**src/rtl/positron_argmax_pkg.sv**
```systemverilog
// -----------------------------------------------------------------------------
// positron_argmax_pkg
// Shared posit definitions for the classification stage:
//   - positron_argmax_state_t : FSM state encoding of the argmax stage
//   - posit_nar(width)        : NaR pattern (MSB set, all other bits zero)
// -----------------------------------------------------------------------------
package positron_argmax_pkg;

    // Widest posit the helper function can describe.
    localparam int POSIT_MAX_WIDTH = 64;

    typedef enum logic [1:0] {
        IDLE = 2'd0,
        ACC  = 2'd1,
        OUT  = 2'd2
    } positron_argmax_state_t;

    // NaR is a single 1 in the sign position followed by zeros; callers cast
    // the result down to their own posit width.
    function automatic logic [POSIT_MAX_WIDTH-1:0] posit_nar(input int width);
        return POSIT_MAX_WIDTH'(1) << (width - 1);
    endfunction

endpackage

```
**src/rtl/positron_argmax_posit_gt.sv**
```systemverilog
// -----------------------------------------------------------------------------
// posit_gt
// Combinational exact posit comparison. Posits order like two's-complement
// integers, so a signed compare is exact and NaR sorts as the minimum.
// Ports:
//   a, b    : posits to compare
//   a_gt_b  : 1 when a is strictly greater than b
// -----------------------------------------------------------------------------
module posit_gt #(
    parameter int POSIT_WIDTH = 16
) (
    input  logic [POSIT_WIDTH-1:0] a,
    input  logic [POSIT_WIDTH-1:0] b,
    output logic                   a_gt_b
);

    assign a_gt_b = $signed(a) > $signed(b);

endmodule

```
**src/rtl/positron_argmax.sv**
```systemverilog
// -----------------------------------------------------------------------------
// positron_argmax
// Output-classification stage: consumes one window of NB_POSITRON posits
// framed by sow/eow, tracks the running maximum and emits a single-beat
// result with the winning neuron index, its value, a NaR flag and a
// window-length error flag.
//
// State table
//   state | meaning
//   IDLE  | waiting for a beat with sow_i; other beats are dropped
//   ACC   | accumulating the window, tracking max / index / count / NaR
//   OUT   | result presented on rts_o, held until rtr_i
//
// Ports:
//   clk, rst_n          : clock, asynchronous active-low reset
//   rtr_o               : ready to receive (upstream handshake)
//   rts_i, sow_i, eow_i : upstream valid and window framing
//   posit_i             : neuron output posit
//   rtr_i               : downstream ready
//   rts_o, sow_o, eow_o : result valid; sow/eow mark the single-beat result
//   class_o, posit_o    : index and value of the maximum
//   nar_o               : at least one NaR seen in the window
//   len_err_o           : window length differed from NB_POSITRON
// -----------------------------------------------------------------------------
module positron_argmax
    import positron_argmax_pkg::*;
#(
    parameter  int NB_POSITRON = 20,
    parameter  int POSIT_WIDTH = 16,
    parameter  int POSIT_ES    = 0,
    localparam int IDX_WIDTH   = $clog2(NB_POSITRON)
) (
    input  logic                   clk,
    input  logic                   rst_n,

    output logic                   rtr_o,
    input  logic                   rts_i,
    input  logic                   sow_i,
    input  logic                   eow_i,
    input  logic [POSIT_WIDTH-1:0] posit_i,

    input  logic                   rtr_i,
    output logic                   rts_o,
    output logic                   sow_o,
    output logic                   eow_o,
    output logic [IDX_WIDTH-1:0]   class_o,
    output logic [POSIT_WIDTH-1:0] posit_o,
    output logic                   nar_o,
    output logic                   len_err_o
);

    localparam int                    CNT_WIDTH = IDX_WIDTH + 1;
    localparam logic [CNT_WIDTH-1:0]  CNT_FULL  = CNT_WIDTH'(NB_POSITRON);
    localparam logic [POSIT_WIDTH-1:0] NAR      = POSIT_WIDTH'(posit_nar(POSIT_WIDTH));

    if (NB_POSITRON < 2) begin : g_bad_nb
        $error("positron_argmax: NB_POSITRON must be at least 2");
    end
    if (POSIT_ES < 0) begin : g_bad_es
        $error("positron_argmax: POSIT_ES must be non-negative");
    end

    positron_argmax_state_t r_state;
    positron_argmax_state_t w_state_nxt;

    logic                   r_rdy;
    logic [POSIT_WIDTH-1:0] r_max;
    logic [IDX_WIDTH-1:0]   r_idx;
    logic [CNT_WIDTH-1:0]   r_cnt;
    logic                   r_nar;
    logic                   r_len_err;

    logic                   w_in_xfer;
    logic                   w_out_xfer;
    logic                   w_is_nar;
    logic                   w_gt;
    logic [CNT_WIDTH-1:0]   w_cnt_inc;
    logic                   w_load;
    logic                   w_acc;
    logic                   w_close;
    logic                   w_len_err_nxt;

    posit_gt #(
        .POSIT_WIDTH (POSIT_WIDTH)
    ) u_posit_gt (
        .a      (posit_i),
        .b      (r_max),
        .a_gt_b (w_gt)
    );

    // r_rdy keeps rtr_o low while reset is held and for nothing else; it
    // rises on the first clock after release. rtr_o depends only on state,
    // so there is no path from rtr_i.
    assign rtr_o      = r_rdy & (r_state != OUT);
    assign w_in_xfer  = rts_i & rtr_o;
    assign w_out_xfer = rts_o & rtr_i;
    assign w_is_nar   = (posit_i == NAR);
    assign w_cnt_inc  = (r_cnt == CNT_FULL) ? r_cnt : r_cnt + CNT_WIDTH'(1);

    always_ff @(posedge clk or negedge rst_n) begin
        if (!rst_n) begin
            r_state <= IDLE;
            r_rdy   <= 1'b0;
        end else begin
            r_state <= w_state_nxt;
            r_rdy   <= 1'b1;
        end
    end

    always_comb begin
        w_state_nxt   = r_state;
        w_load        = 1'b0;
        w_acc         = 1'b0;
        w_close       = 1'b0;
        w_len_err_nxt = 1'b0;
        case (r_state)
            IDLE: begin
                if (w_in_xfer && sow_i) begin
                    w_load = 1'b1;
                    if (eow_i) begin
                        // One-element window: always a length error.
                        w_close       = 1'b1;
                        w_len_err_nxt = 1'b1;
                        w_state_nxt   = OUT;
                    end else begin
                        w_state_nxt = ACC;
                    end
                end
            end
            ACC: begin
                if (w_in_xfer) begin
                    if (sow_i) begin
                        // Restart: the partial window is discarded.
                        w_load = 1'b1;
                        if (eow_i) begin
                            w_close       = 1'b1;
                            w_len_err_nxt = 1'b1;
                            w_state_nxt   = OUT;
                        end
                    end else begin
                        w_acc = 1'b1;
                        if (eow_i || (w_cnt_inc == CNT_FULL)) begin
                            // Closing on a full count without eow_i is also
                            // flagged; the trailing beats get dropped in IDLE.
                            w_close       = 1'b1;
                            w_len_err_nxt = !eow_i || (w_cnt_inc != CNT_FULL);
                            w_state_nxt   = OUT;
                        end
                    end
                end
            end
            OUT: begin
                if (w_out_xfer) begin
                    w_state_nxt = IDLE;
                end
            end
            default: begin
                w_state_nxt = IDLE;
            end
        endcase
    end

    always_ff @(posedge clk or negedge rst_n) begin
        if (!rst_n) begin
            r_max     <= '0;
            r_idx     <= '0;
            r_cnt     <= '0;
            r_nar     <= 1'b0;
            r_len_err <= 1'b0;
        end else begin
            if (w_load) begin
                r_max <= posit_i;
                r_idx <= '0;
                r_cnt <= CNT_WIDTH'(1);
                r_nar <= w_is_nar;
            end else if (w_acc) begin
                // Strict greater-than: ties keep the earliest index.
                if (w_gt) begin
                    r_max <= posit_i;
                    r_idx <= r_cnt[IDX_WIDTH-1:0];
                end
                r_cnt <= w_cnt_inc;
                r_nar <= r_nar | w_is_nar;
            end

            if (w_close) begin
                r_len_err <= w_len_err_nxt;
            end else if (w_load) begin
                r_len_err <= 1'b0;
            end
        end
    end

    assign rts_o     = (r_state == OUT);
    assign sow_o     = rts_o;
    assign eow_o     = rts_o;
    assign class_o   = r_idx;
    assign posit_o   = r_max;
    assign nar_o     = r_nar;
    assign len_err_o = r_len_err;

endmodule

```
**config.mk**
```make
export PLATFORM = asap7
export DESIGN_NAME = positron_argmax
export DESIGN_NICKNAME = d
export VERILOG_FILES = /design/src/rtl/positron_argmax_pkg.sv /design/src/rtl/positron_argmax_posit_gt.sv /design/src/rtl/positron_argmax.sv
export SDC_FILE = /design/constraint.sdc
export NUM_CORES = 1
export LEC_CHECK = 0
export BUFFER_PORTS_ARGS = -buffer_cell BUFx2_ASAP7_75t_R
export CAP_MARGIN = 20
export CORE_MARGIN = 1
export CORE_UTILIZATION = 35
export CORNER = WC
export DETAILED_ROUTE_END_ITERATION = 7
export PLACE_DENSITY = 0.54
export RECOVER_POWER = 25
export SYNTH_ARGS = -nofsm -noshare
export SYNTH_HDL_FRONTEND = slang
export SYNTH_SLANG_ARGS = --single-unit
```
**constraint.sdc**
```tcl
# times in ps, capacitances in fF
create_clock -name clk -period 1060 [get_ports clk]
set_input_delay 0 -clock clk [delete_from_list [all_inputs] [get_ports clk]]
set_output_delay 0 -clock clk [all_outputs]
set_load 0.5 [all_outputs]
```
==> results of run 1 <==
## synthesized netlist by cell type, types with 2 or more instances
cell          n  share of area (%)
INVx1        39                5.6
DFFASRHQNx1  32                 40
NOR2x1       21                6.0
AO22x2       16                7.7
AO21x1       15                4.3
AND3x1       12                3.5
XOR2x2       12                6.3
BUFx2         9                2.2
OA211x2       8                3.1
OR4x1         7                2.4
AND2x2        6                1.7
AOI211x1      6                3.5
OA21x2        5                1.7
OAI21x1       5                1.9
NAND2x1       4                1.2
OR3x1         4                1.2
AND4x1        3                1.0
AO221x1       3                1.4
OR5x1         3                1.2
BUFx6f        2               0.96
## registers in the layout, indices dropped and copies added, names as in the netlist
| register | flops |
|---|---|
| nar_o | 1 |
| r_rdy | 1 |
| class_o | 5 |
| len_err_o | 1 |
| r_cnt | 6 |
| posit_o | 16 |
| r_state | 2 |
## metal layers
| metal | vias up | share of wire (%) | track usage [%] |
|---|---|---|---|
| M7 | - | 0 | 0 |
| M6 | 0 | 0 | 0 |
| M5 | 0 | 3.3 | 1.53 |
| M4 | 26 | 9.6 | 2.76 |
| M3 | 105 | 47 | 12.3 |
| M2 | 1295 | 40 | 14.7 |
| M1 | 954 | - | - |
## cell families (layout without fill, tap and decap cells)
group           after synthesis  in the layout  synth area share, %
compound gates               62             62                 25.2
simple gates                 61             61                 18.4
buf+inv                      51            133                 9.02
flops                        32             32                 39.9
xor+xnor                     13             13                 6.86
fa+ha+maj                     1              1                0.432
other cells                   1             33                0.144
## worst min path at each step
stage | start | endpoint | slack, ps | cells after the start
CTS | rst_n | class_o[0]$_DFFE_PN0P_ | 2 | 3
detailed placement | rtr_i | r_state[1]$_DFFE_PN0P_ | 41 | 3
global placement | rtr_i | r_state[1]$_DFFE_PN0P_ | 40 | 3
global route | eow_i | r_state[0]$_DFFE_PN0P_ | 2 | 5
finish | rst_n | class_o[0]$_DFFE_PN0P_ | -2 | 3
floorplan | rst_n | class_o[0]$_DFFE_PN0P_ | -28 | 0
## power groups by stage
stage               sequential (W)  clock (W)  combinational (W)
floorplan                0.0000380          0          0.0000310
global placement         0.0000411          0          0.0000378
detailed placement       0.0000412          0          0.0000380
CTS                      0.0000405  0.0000178          0.0000400
global route             0.0000411  0.0000189          0.0000423
finish                   0.0000403  0.0000174          0.0000397
## layout make-up
type	count	area share (%)
clock buffer	7	1.61
clock inverter	1	0.183
inverter	39	4.29
multi-input combinational	137	39.0
sequential	32	30.5
tap	68	4.99
tie	33	3.63
timing repair buffer	86	15.8
## critical path, cell delays in order, from the launching register on
cell and delay [ps]:
DFFASRHQNx1 126, XOR2x2 62, AND4x1 50, AND3x1 47, AND4x1 51, AOI211x1 37
NAND2x1 154, AO22x2 75
## timing repair
| item | 4_1_cts | 5_1_grt |
|---|---|---|
| resized for setup | 0 | 0 |
| endpoints found under the hold margin | 52 | 0 |
| hold buffers | 38 | 0 |
## stage by stage
| stage | instances | total power [W] | area (µm²) | setup WS, ps |
|---|---|---|---|---|
| 2_1_floorplan | 253 | 0.0000690 | 31.8 | 547 |
| 3_3_place_gp | 357 | 0.0000790 | 36.2 | 435 |
| 3_5_place_dp | 357 | 0.0000792 | 36.2 | 432 |
| 4_1_cts | 403 | 0.0000982 | 39.7 | 423 |
| 5_1_grt | 403 | 0.000102 | 39.7 | 394 |
| 6_report | 403 | 0.0000974 | 39.7 | 424 |
==> reports/metrics.yaml, run 1 <==
routing:
  m4_length_um: 61
  antenna_left: 0
  route.detailed.drc: 0
  wl_m2_um: 253
  drt-total-wl_um: 635
  via_per_inst: 5.91
  dr_wl_m3_um: 298
  drt_iter0_drc: 59
  wire_per_inst_um: 1.58
  dr.pass1.iters: 4
  dr_total_vias: 2380
cts:
  cts_buffer_depth: 2
  cts-root-buf: "BUFx2"
  clk_pin_slew_ps: 51
  post-cts-setup-buffers: 0
  cts_tree: "built"
  worstSkewPairLatency_ps: 77
  cts.sinks: 32
  cts_buffers: 5
  h-tree-depth: 2
status:
  status: "finished with violations"
  violations: "negative hold slack"
cells_and_area:
  final_common_cell: "BUFx2"
  areaGrowthSynthToFinish_pct: 30.7
  fill_cells: 490
  nets: 356
  antenna_cells: 0
  drive_gt1_share_pct: 43.3
  multi_input_area_um2: 15.5
  seq_area_um2: 12.1
  final_core_util_pct: 46.6
  final_cell_mix: "BUFx2, INVx1, TIEHIx1"
global_route:
  grt_pass1_wl_um: 1040
  grt-ovfl-total: 0
  grt_pass1_vias: 2251
  grt_usage_pct: 6.38
  grt_max_degree: 33
placed_design:
  dp_hpwl_um: 449
  gp_congestion: 0.583
  io_buffers: 48
sta:
  hold_slack_ps: -1.58
  rsz0062_at_grt: "false"
  finalMaxSlewViolations: 0
  tightest_slew_ps: 268
  period_minus_slack_ps: 636
  max_freq_ghz: 1.57
  setup_tns_ps: 0
  finalHoldViolCount: 9
  fin_crit_sh_pct: 60.0
  max-slew-margin-rel_pct: 16.3
  finClkSkew_ps: 8.51
  setup_violations: 0
yosys:
  ys_async_sr_fraction_pct: 100
  synthDistinctLibCells: 29
  synthFlopType: "DFFASRHQNx1"
  synth_seq_cells: 32
  yosys_warnings: 1
  avgSynthCellArea_um2: 0.138
  syn_area_um2: 30.4
  synth_cells: 221
  seq_area_frac_synth_pct: 39.9
critical_path:
  r2r_start: "posit_o[12]$_DFFE_PN0P_"
  cp.required_ps: 1107
  cp-end-kind: "flip-flop"
  critPathLaunchType: "flip-flop"
  startpoint: "posit_o[12]$_DFFE_PN0P_"
  crit_type: "reg2reg"
  crit_path_end: "posit_o[7]$_DFFE_PN0P_"
  arrival_ps: 683
  r2r_cells: 7
  cp_max_fo: 21
  r2r_setup_slack_ps: 424
  regToRegEndpoint: "posit_o[7]$_DFFE_PN0P_"
power:
  seqPwrFrac_pct: 41.4
  power.internal_w: 0.0000638
  p_per_area_mw_per_mm2: 2450
  ir_worst_vdd_mv: 0.534
  clockPowerShare_pct: 17.9
  sw_frac_of_total_pct: 34.2
  leakagePower_nw: 372
  switchingPower_w: 0.0000333
  pwr-share-comb_pct: 40.7
floorplan:
  initial_core_util_pct: 35.7
  die_area_um2: 128
  core_area_um2: 85.3
  ios: 49
  num_rows: 34
  fp.dieH_um: 11.3
  die_w_um: 11.3
worst_hold_path:
  min_path_type: "in2async"
run:
  cap_viol_max_count: 0
No activity file was read; power rests on OpenSTA's default activity.
==> run 2, diff against run 1 <==
==> constraint.sdc (replaced) <==
# times in ps, capacitances in fF
create_clock -name clk -period 640 [get_ports clk]
set_input_delay 0 -clock clk [delete_from_list [all_inputs] [get_ports clk]]
set_output_delay 0 -clock clk [all_outputs]
set_load 0.5 [all_outputs]
==> reports/metrics.yaml, run 2 (synthesis gave the netlist of run 1 again) <==
power:
  switchingPower_w: 0.0000571  # +71%
  power_w: 0.000163  # +67%
  seqPwrFrac_pct: 41.1  # -0.3 points
  leakagePower_nw: 380  # +2.0%
  ir_worst_vdd_mv: 1.18  # +120%
  sw_frac_of_total_pct: 35.1  # +0.92 points
  p_per_area_mw_per_mm2: 4060  # +66%
  pwr-share-comb_pct: 40.6  # about the same
  clockPowerShare_pct: 18.3  # +0.4 points
  power.internal_w: 0.000105  # +65%
floorplan:
  die_w_um: 11.3  # unchanged
  ios: 49  # unchanged
  initial_core_util_pct: 35.7  # unchanged
  core_area_um2: 85.3  # unchanged
  fp.dieH_um: 11.3  # unchanged
  num_rows: 34  # unchanged
  die_area_um2: 128  # unchanged
critical_path:
  crit_type: "reg2reg"
  cp_max_fo: 12  # -43%
  r2r_start: "posit_o[12]$_DFFE_PN0P_"
  cpMostUsedCell: "AND4x1"
  arrival_ps: 613  # -70 ps
  crit_slowest_cell: "DFFASRHQNx1"
  crit_buf_inv: 1  # +1
  startpoint: "posit_o[12]$_DFFE_PN0P_"
  cp.required_ps: 693  # -414 ps
  critPathLaunchType: "flip-flop"
  crit_family: "simple AND/OR/NAND/NOR gates"
  r2r_setup_slack_ps: 80  # -344 ps
  slowest_delay_ps: 127  # -27 ps
  path_cells: "XOR2x2 -> AND4x1 -> AND3x1 -> AND4x1 -> AOI211x1 -> NAND2x1 -> BUFx2 -> AO22x2"
  cp-end-kind: "flip-flop"
cells_and_area:
  largest_reg_flops: 16  # unchanged
  antenna_cells: 0  # unchanged
  drive_gt1_share_pct: 44.0  # +0.67 points
  final_common_cell: "BUFx2"
  nets: 360  # +1.1%
  areaGrowthSynthToFinish_pct: 31.8
  final_cell_mix: "BUFx2, INVx1, TIEHIx1"
  postLayoutCellArea_um2: 40.1  # +0.81%
sta:
  max-slew-margin-rel_pct: 31.3  # +15 points
  fin_crit_sh_pct: 87.5  # +28 points
  finClkSkew_ps: 8.39  # -0.117 ps
  tightest_slew_ps: 220  # -47.9 ps
  finalMaxSlewViolations: 0  # unchanged
  rsz0062_at_grt: "false"
  setup_tns_ps: 0  # unchanged
  setup_violations: 0  # unchanged
  hold_slack_ps: -2.05  # -0.464 ps
  period_minus_slack_ps: 560  # -75.7 ps
  layout_setup_ws_ps: 79.8  # -344 ps
  max_freq_ghz: 1.79  # +14%
  finalHoldViolCount: 5  # -4
cts:
  cts_resized: 0  # unchanged
  cts_hold_buf: 38  # unchanged
  cts-root-buf: "BUFx2"
  post-cts-setup-buffers: 0  # unchanged
  clk_pin_slew_ps: 53  # +2 ps
  cts_tree: "built"
  worstSkewPairLatency_ps: 78  # about the same
  cts_buffer_depth: 2  # unchanged
  cts.sinks: 32  # unchanged
  h-tree-depth: 2  # unchanged
  cts_buffers: 5  # unchanged
global_route:
  use_m3_pct: 13.2  # +0.91 points
  m4_usage_pct: 2.54  # -0.22 points
  grt_pass1_wl_um: 1090  # +5.3%
  gr-usage-m2_pct: 14.9  # +0.16 points
  grt_pass1_vias: 2397  # +6.5%
  gr-max-usage-layer: "M2"
  grt-ovfl-total: 0  # unchanged
  grt_max_degree: 33  # unchanged
  grt_usage_pct: 6.65  # +0.27 points
routing:
  drt_iter0_drc: 52  # -12%
  antenna_left: 0  # unchanged
  dr.pass1.iters: 4  # unchanged
  route.detailed.drc: 0  # unchanged
  dr_total_vias: 2445  # +2.7%
  wire_per_inst_um: 1.63  # +3.5%
  via_per_inst: 6.01  # +1.7%
  drt-total-wl_um: 664  # +4.6%
placed_design:
  dp_hpwl_um: 475  # +5.7%
  place_ws_ps: 87.3  # -344 ps
  io_buffers: 48  # unchanged
  place_area_um2: 36.6  # +0.84%
  gp_congestion: 0.596  # +2.2%
status:
  violations: "negative hold slack"
  status: "finished with violations"
run:
  cap_viol_max_count: 0  # unchanged
worst_hold_path:
  min_path_type: "in2async"
-- run 2: changes by cell type in the layout (fill, tap and decap cells not counted) --
cell   before  now
INVx4       0    1
BUFx3       0    1
BUFx2      92   94
-- run 2: power groups by stage --
| stage | Sequential [W] | Combinational [W] | Clock, W |
|---|---|---|---|
| after detailed placement | 0.0000682 | 0.0000632 | 0 |
| final | 0.0000668 | 0.0000660 | 0.0000298 |
| after CTS | 0.0000670 | 0.0000665 | 0.0000305 |
| after floorplan | 0.0000629 | 0.0000511 | 0 |
| after global placement | 0.0000682 | 0.0000628 | 0 |
| after global routing | 0.0000683 | 0.0000702 | 0.0000321 |
-- run 2: worst paths after layout --
check	endpoint	depth (start not counted)
worst max register to register	posit_o[4]$_DFFE_PN0P_	8
worst min register to register	nar_o$_DFFE_PN0P_	1
max in group asynchronous	r_cnt[5]$_DFFE_PN0P_	3
worst min-delay path	posit_o[3]$_DFFE_PN0P_	3
worst max-delay path	posit_o[4]$_DFFE_PN0P_	8
min in group clk	class_o[2]$_DFFE_PN0P_	3
-- run 2: metal layers --
metal	up-vias	routed length (µm)
M6	0	0
M5	0	30
M2	1352	269
M4	27	48
M1	962	-
M3	104	315
M7	-	0
-- run 2: cell type report --
type                            count  area (µm²)
Timing Repair Buffer               90        6.58
Tie cell                           33        1.44
Clock inverter                      2       0.160
Multi-Input combinational cell    137        15.5
Inverter                           39        1.71
Tap cell                           68        1.98
Clock buffer                        6       0.569
Fill cell                         494        45.2
Sequential cell                    32        12.1
-- run 2: per-stage QoR --
stage	utilization [%]	cells
2_1_floorplan	-	253
3_3_place_gp	42.9	361
3_5_place_dp	42.9	361
4_1_cts	47.0	407
5_1_grt	47.0	407
6_report	47.0	407
-- run 2: worst reg2reg max path, stage by stage, from the launching register on --
cell and delay [ps]:
DFFASRHQNx1 127, XOR2x2 63, AND4x1 49, AND3x1 48
AND4x1 53, AOI211x1 37, NAND2x1 45, BUFx2 65
AO22x2 49
==> run 3, diff against run 2 <==
--- a/config.mk
+++ b/config.mk
@@ -11,8 +11,9 @@
 export CORE_UTILIZATION = 35
 export CORNER = WC
 export DETAILED_ROUTE_END_ITERATION = 7
+export MAX_ROUTING_LAYER = M5
 export PLACE_DENSITY = 0.54
-export RECOVER_POWER = 25
+export RECOVER_POWER = 50
 export SYNTH_ARGS = -nofsm -noshare
 export SYNTH_HDL_FRONTEND = slang
 export SYNTH_SLANG_ARGS = --single-unit
==> constraint.sdc (replaced) <==
# times in ps, capacitances in fF
create_clock -name clk -period 640 [get_ports clk]
set_input_delay 160 -clock clk [delete_from_list [all_inputs] [get_ports clk]]
set_output_delay 160 -clock clk [all_outputs]
set_load 0.5 [all_outputs]
==> reports/metrics.yaml, run 3 (synthesis gave the netlist of run 1 again) <==
routing:
  wl_m2_um: 281  # +4.5%
  drt_iter0_drc: 59  # +13%
  antenna_left: 0  # unchanged
  via_per_inst: 6.16  # +2.5%
  dr.pass1.iters: 3  # -1
  dr_wl_m3_um: 274  # -13%
  drt-total-wl_um: 631  # -5.0%
  dr_total_vias: 2279  # -6.8%
  m4_length_um: 50  # +4.2%
  route.detailed.drc: 0  # unchanged
  wire_per_inst_um: 1.71  # +4.5%
floorplan:
  num_rows: 34  # unchanged
  die_w_um: 11.3  # unchanged
  ios: 49  # unchanged
  die_area_um2: 128  # unchanged
  fp.dieH_um: 11.3  # unchanged
  initial_core_util_pct: 35.7  # unchanged
  core_area_um2: 85.3  # unchanged
worst_hold_path:
  min_from: "nar_o$_DFFE_PN0P_"
  min_path_type: "reg2reg"
  hold_end: "nar_o$_DFFE_PN0P_"
  holdPathStages: 1
cts:
  cts_buffers: 5  # unchanged
  cts-root-buf: "BUFx2"
  cts.sinks: 32  # unchanged
  cts_hold_buf: 0  # -100%
  cts_buffer_depth: 2  # unchanged
  worstSkewPairLatency_ps: 77  # -2 ps
  post-cts-setup-buffers: 0  # unchanged
  h-tree-depth: 2  # unchanged
  clk_pin_slew_ps: 50  # -3 ps
  cts_resized: 0  # unchanged
  cts_tree: "built"
global_route:
  grt_max_degree: 33  # unchanged
  grt_pass1_wl_um: 1020  # -6.2%
  grt_usage_pct: 8.17  # +1.5 points
  grt_pass1_vias: 2199  # -8.3%
  grt-ovfl-total: 0  # unchanged
sta:
  setup_violations: 0  # unchanged
  layout_setup_ws_ps: 68.6  # -11.2 ps
  setup_tns_ps: 0  # unchanged
  rsz0062_at_grt: "false"
  fin_crit_sh_pct: 89.3  # +1.7 points
  max-slew-margin-rel_pct: 32.1  # +0.76 points
  tightest_slew_ps: 217  # -2.42 ps
  max_freq_ghz: 1.75  # -2.0%
  finClkSkew_ps: 6.65  # -1.74 ps
  finalHoldViolCount: 0  # -5
  finalMaxSlewViolations: 0  # unchanged
  period_minus_slack_ps: 571  # +11.2 ps
placed_design:
  io_buffers: 48  # unchanged
  dp_hpwl_um: 464  # -2.3%
  gp_congestion: 0.545  # -8.6%
  place_ws_ps: 11.1  # -76.2 ps
power:
  switchingPower_w: 0.0000556  # -2.6%
  clockPowerShare_pct: 18.5  # +0.2 points
  p_per_area_mw_per_mm2: 4280  # +5.4%
  pwr-share-comb_pct: 39.6  # -1.0 points
  sw_frac_of_total_pct: 34.8  # -0.29 points
  ir_worst_vdd_mv: 1.10  # -6.8%
  power.internal_w: 0.000104  # -1.3%
  leakagePower_nw: 345  # -9.3%
  seqPwrFrac_pct: 41.9  # +0.8 points
cells_and_area:
  areaGrowthSynthToFinish_pct: 22.8
  largest_reg_flops: 16  # unchanged
  final_cell_mix: "BUFx2, INVx1, TIEHIx1"
  nets: 323  # -10%
  antenna_cells: 0  # unchanged
  drive_gt1_share_pct: 37.1  # -6.9 points
  final_common_cell: "BUFx2"
critical_path:
  path_cells: "XOR2x2 -> AND4x1 -> AND3x1 -> AND4x1 -> AOI211x1 -> NAND2x1 -> BUFx2 -> AO22x2"
  cp-end-kind: "flip-flop"
  cp.required_ps: 690  # -3 ps
  r2r_setup_slack_ps: 69  # -11 ps
  crit_slowest_cell: "DFFASRHQNx1"
  slowest_delay_ps: 129  # +2 ps
  crit_type: "reg2reg"
  regToRegEndpoint: "posit_o[6]$_DFFE_PN0P_"
  r2r_cells: 8  # unchanged
  r2r_start: "posit_o[12]$_DFFE_PN0P_"
  arrival_ps: 621  # +8 ps
  critPathLaunchType: "flip-flop"
  cpMostUsedCell: "AND4x1"
  cp_max_fo: 13  # +1
run:
  cap_viol_max_count: 0  # unchanged
status:
  status: "finished, final reports clean"
## run 3: metrics by stage
| stage | hold slack (ps) | power [W] | std cells | instance area (µm²) | util (%) |
|---|---|---|---|---|---|
| after floorplan | 79.0 | 0.000114 | 253 | 31.8 | - |
| after global placement | 83.1 | 0.000132 | 362 | 36.6 | 43.0 |
| after detailed placement | 85.0 | 0.000132 | 362 | 36.6 | 43.0 |
| after CTS | 84.5 | 0.000161 | 370 | 37.3 | 43.8 |
| after global routing | 86.5 | 0.000167 | 370 | 37.3 | 43.8 |
| final | 83.7 | 0.000160 | 370 | 37.3 | 43.8 |
## run 3: area by class of cell
type | instances | area (µm²)
Fill cell | 487 | 47.9
Multi-Input combinational cell | 137 | 15.5
Sequential cell | 32 | 12.1
Timing Repair Buffer | 53 | 3.88
Tap cell | 68 | 1.98
Inverter | 39 | 1.71
Tie cell | 33 | 1.44
Clock buffer | 7 | 0.642
Clock inverter | 1 | 0.0729
## run 3: metal layers
metal,part of all wire [%],track usage [%],vias to the layer above
M1,-,-,888
M2,45,15.3,1250
M3,43,11.6,116
M4,7.9,2.18,25
M5,4.0,1.80,0
M6,0,-,0
M7,0,-,-
## run 3: how the worst max path moves through the flow
stage	startpoint	to	slack (ps)	cells past startpoint
4_1_cts	posit_o[12]$_DFFE_PN0P_	posit_o[4]$_DFFE_PN0P_	75	8
3_5_place_dp	posit_i[14]	posit_o[6]$_DFFE_PN0P_	11	9
2_1_floorplan	posit_i[14]	posit_o[10]$_DFFE_PN0P_	89	8
6_report	posit_o[12]$_DFFE_PN0P_	posit_o[6]$_DFFE_PN0P_	69	8
3_3_place_gp	posit_i[14]	posit_o[4]$_DFFE_PN0P_	20	9
5_1_grt	posit_o[12]$_DFFE_PN0P_	posit_o[10]$_DFFE_PN0P_	48	8
## run 3: worst max-delay path: cells and delay by family, from the launching register on
kind / cells / cell delay (ps)
buffers and inverters: 1 / 69
and+or+nand+nor: 4 / 195
xor gates and xnor gates: 1 / 63
DFF: 1 / 129
AOI/OAI and AO/OA: 2 / 86
## run 3: power by group through the flow
stage               combinational [W]  sequential (W)  clock (W)
finish                      0.0000632       0.0000670  0.0000296
global route                0.0000672       0.0000684  0.0000317
CTS                         0.0000638       0.0000670  0.0000301
detailed placement          0.0000635       0.0000681          0
global placement            0.0000634       0.0000682          0
floorplan                   0.0000511       0.0000629          0
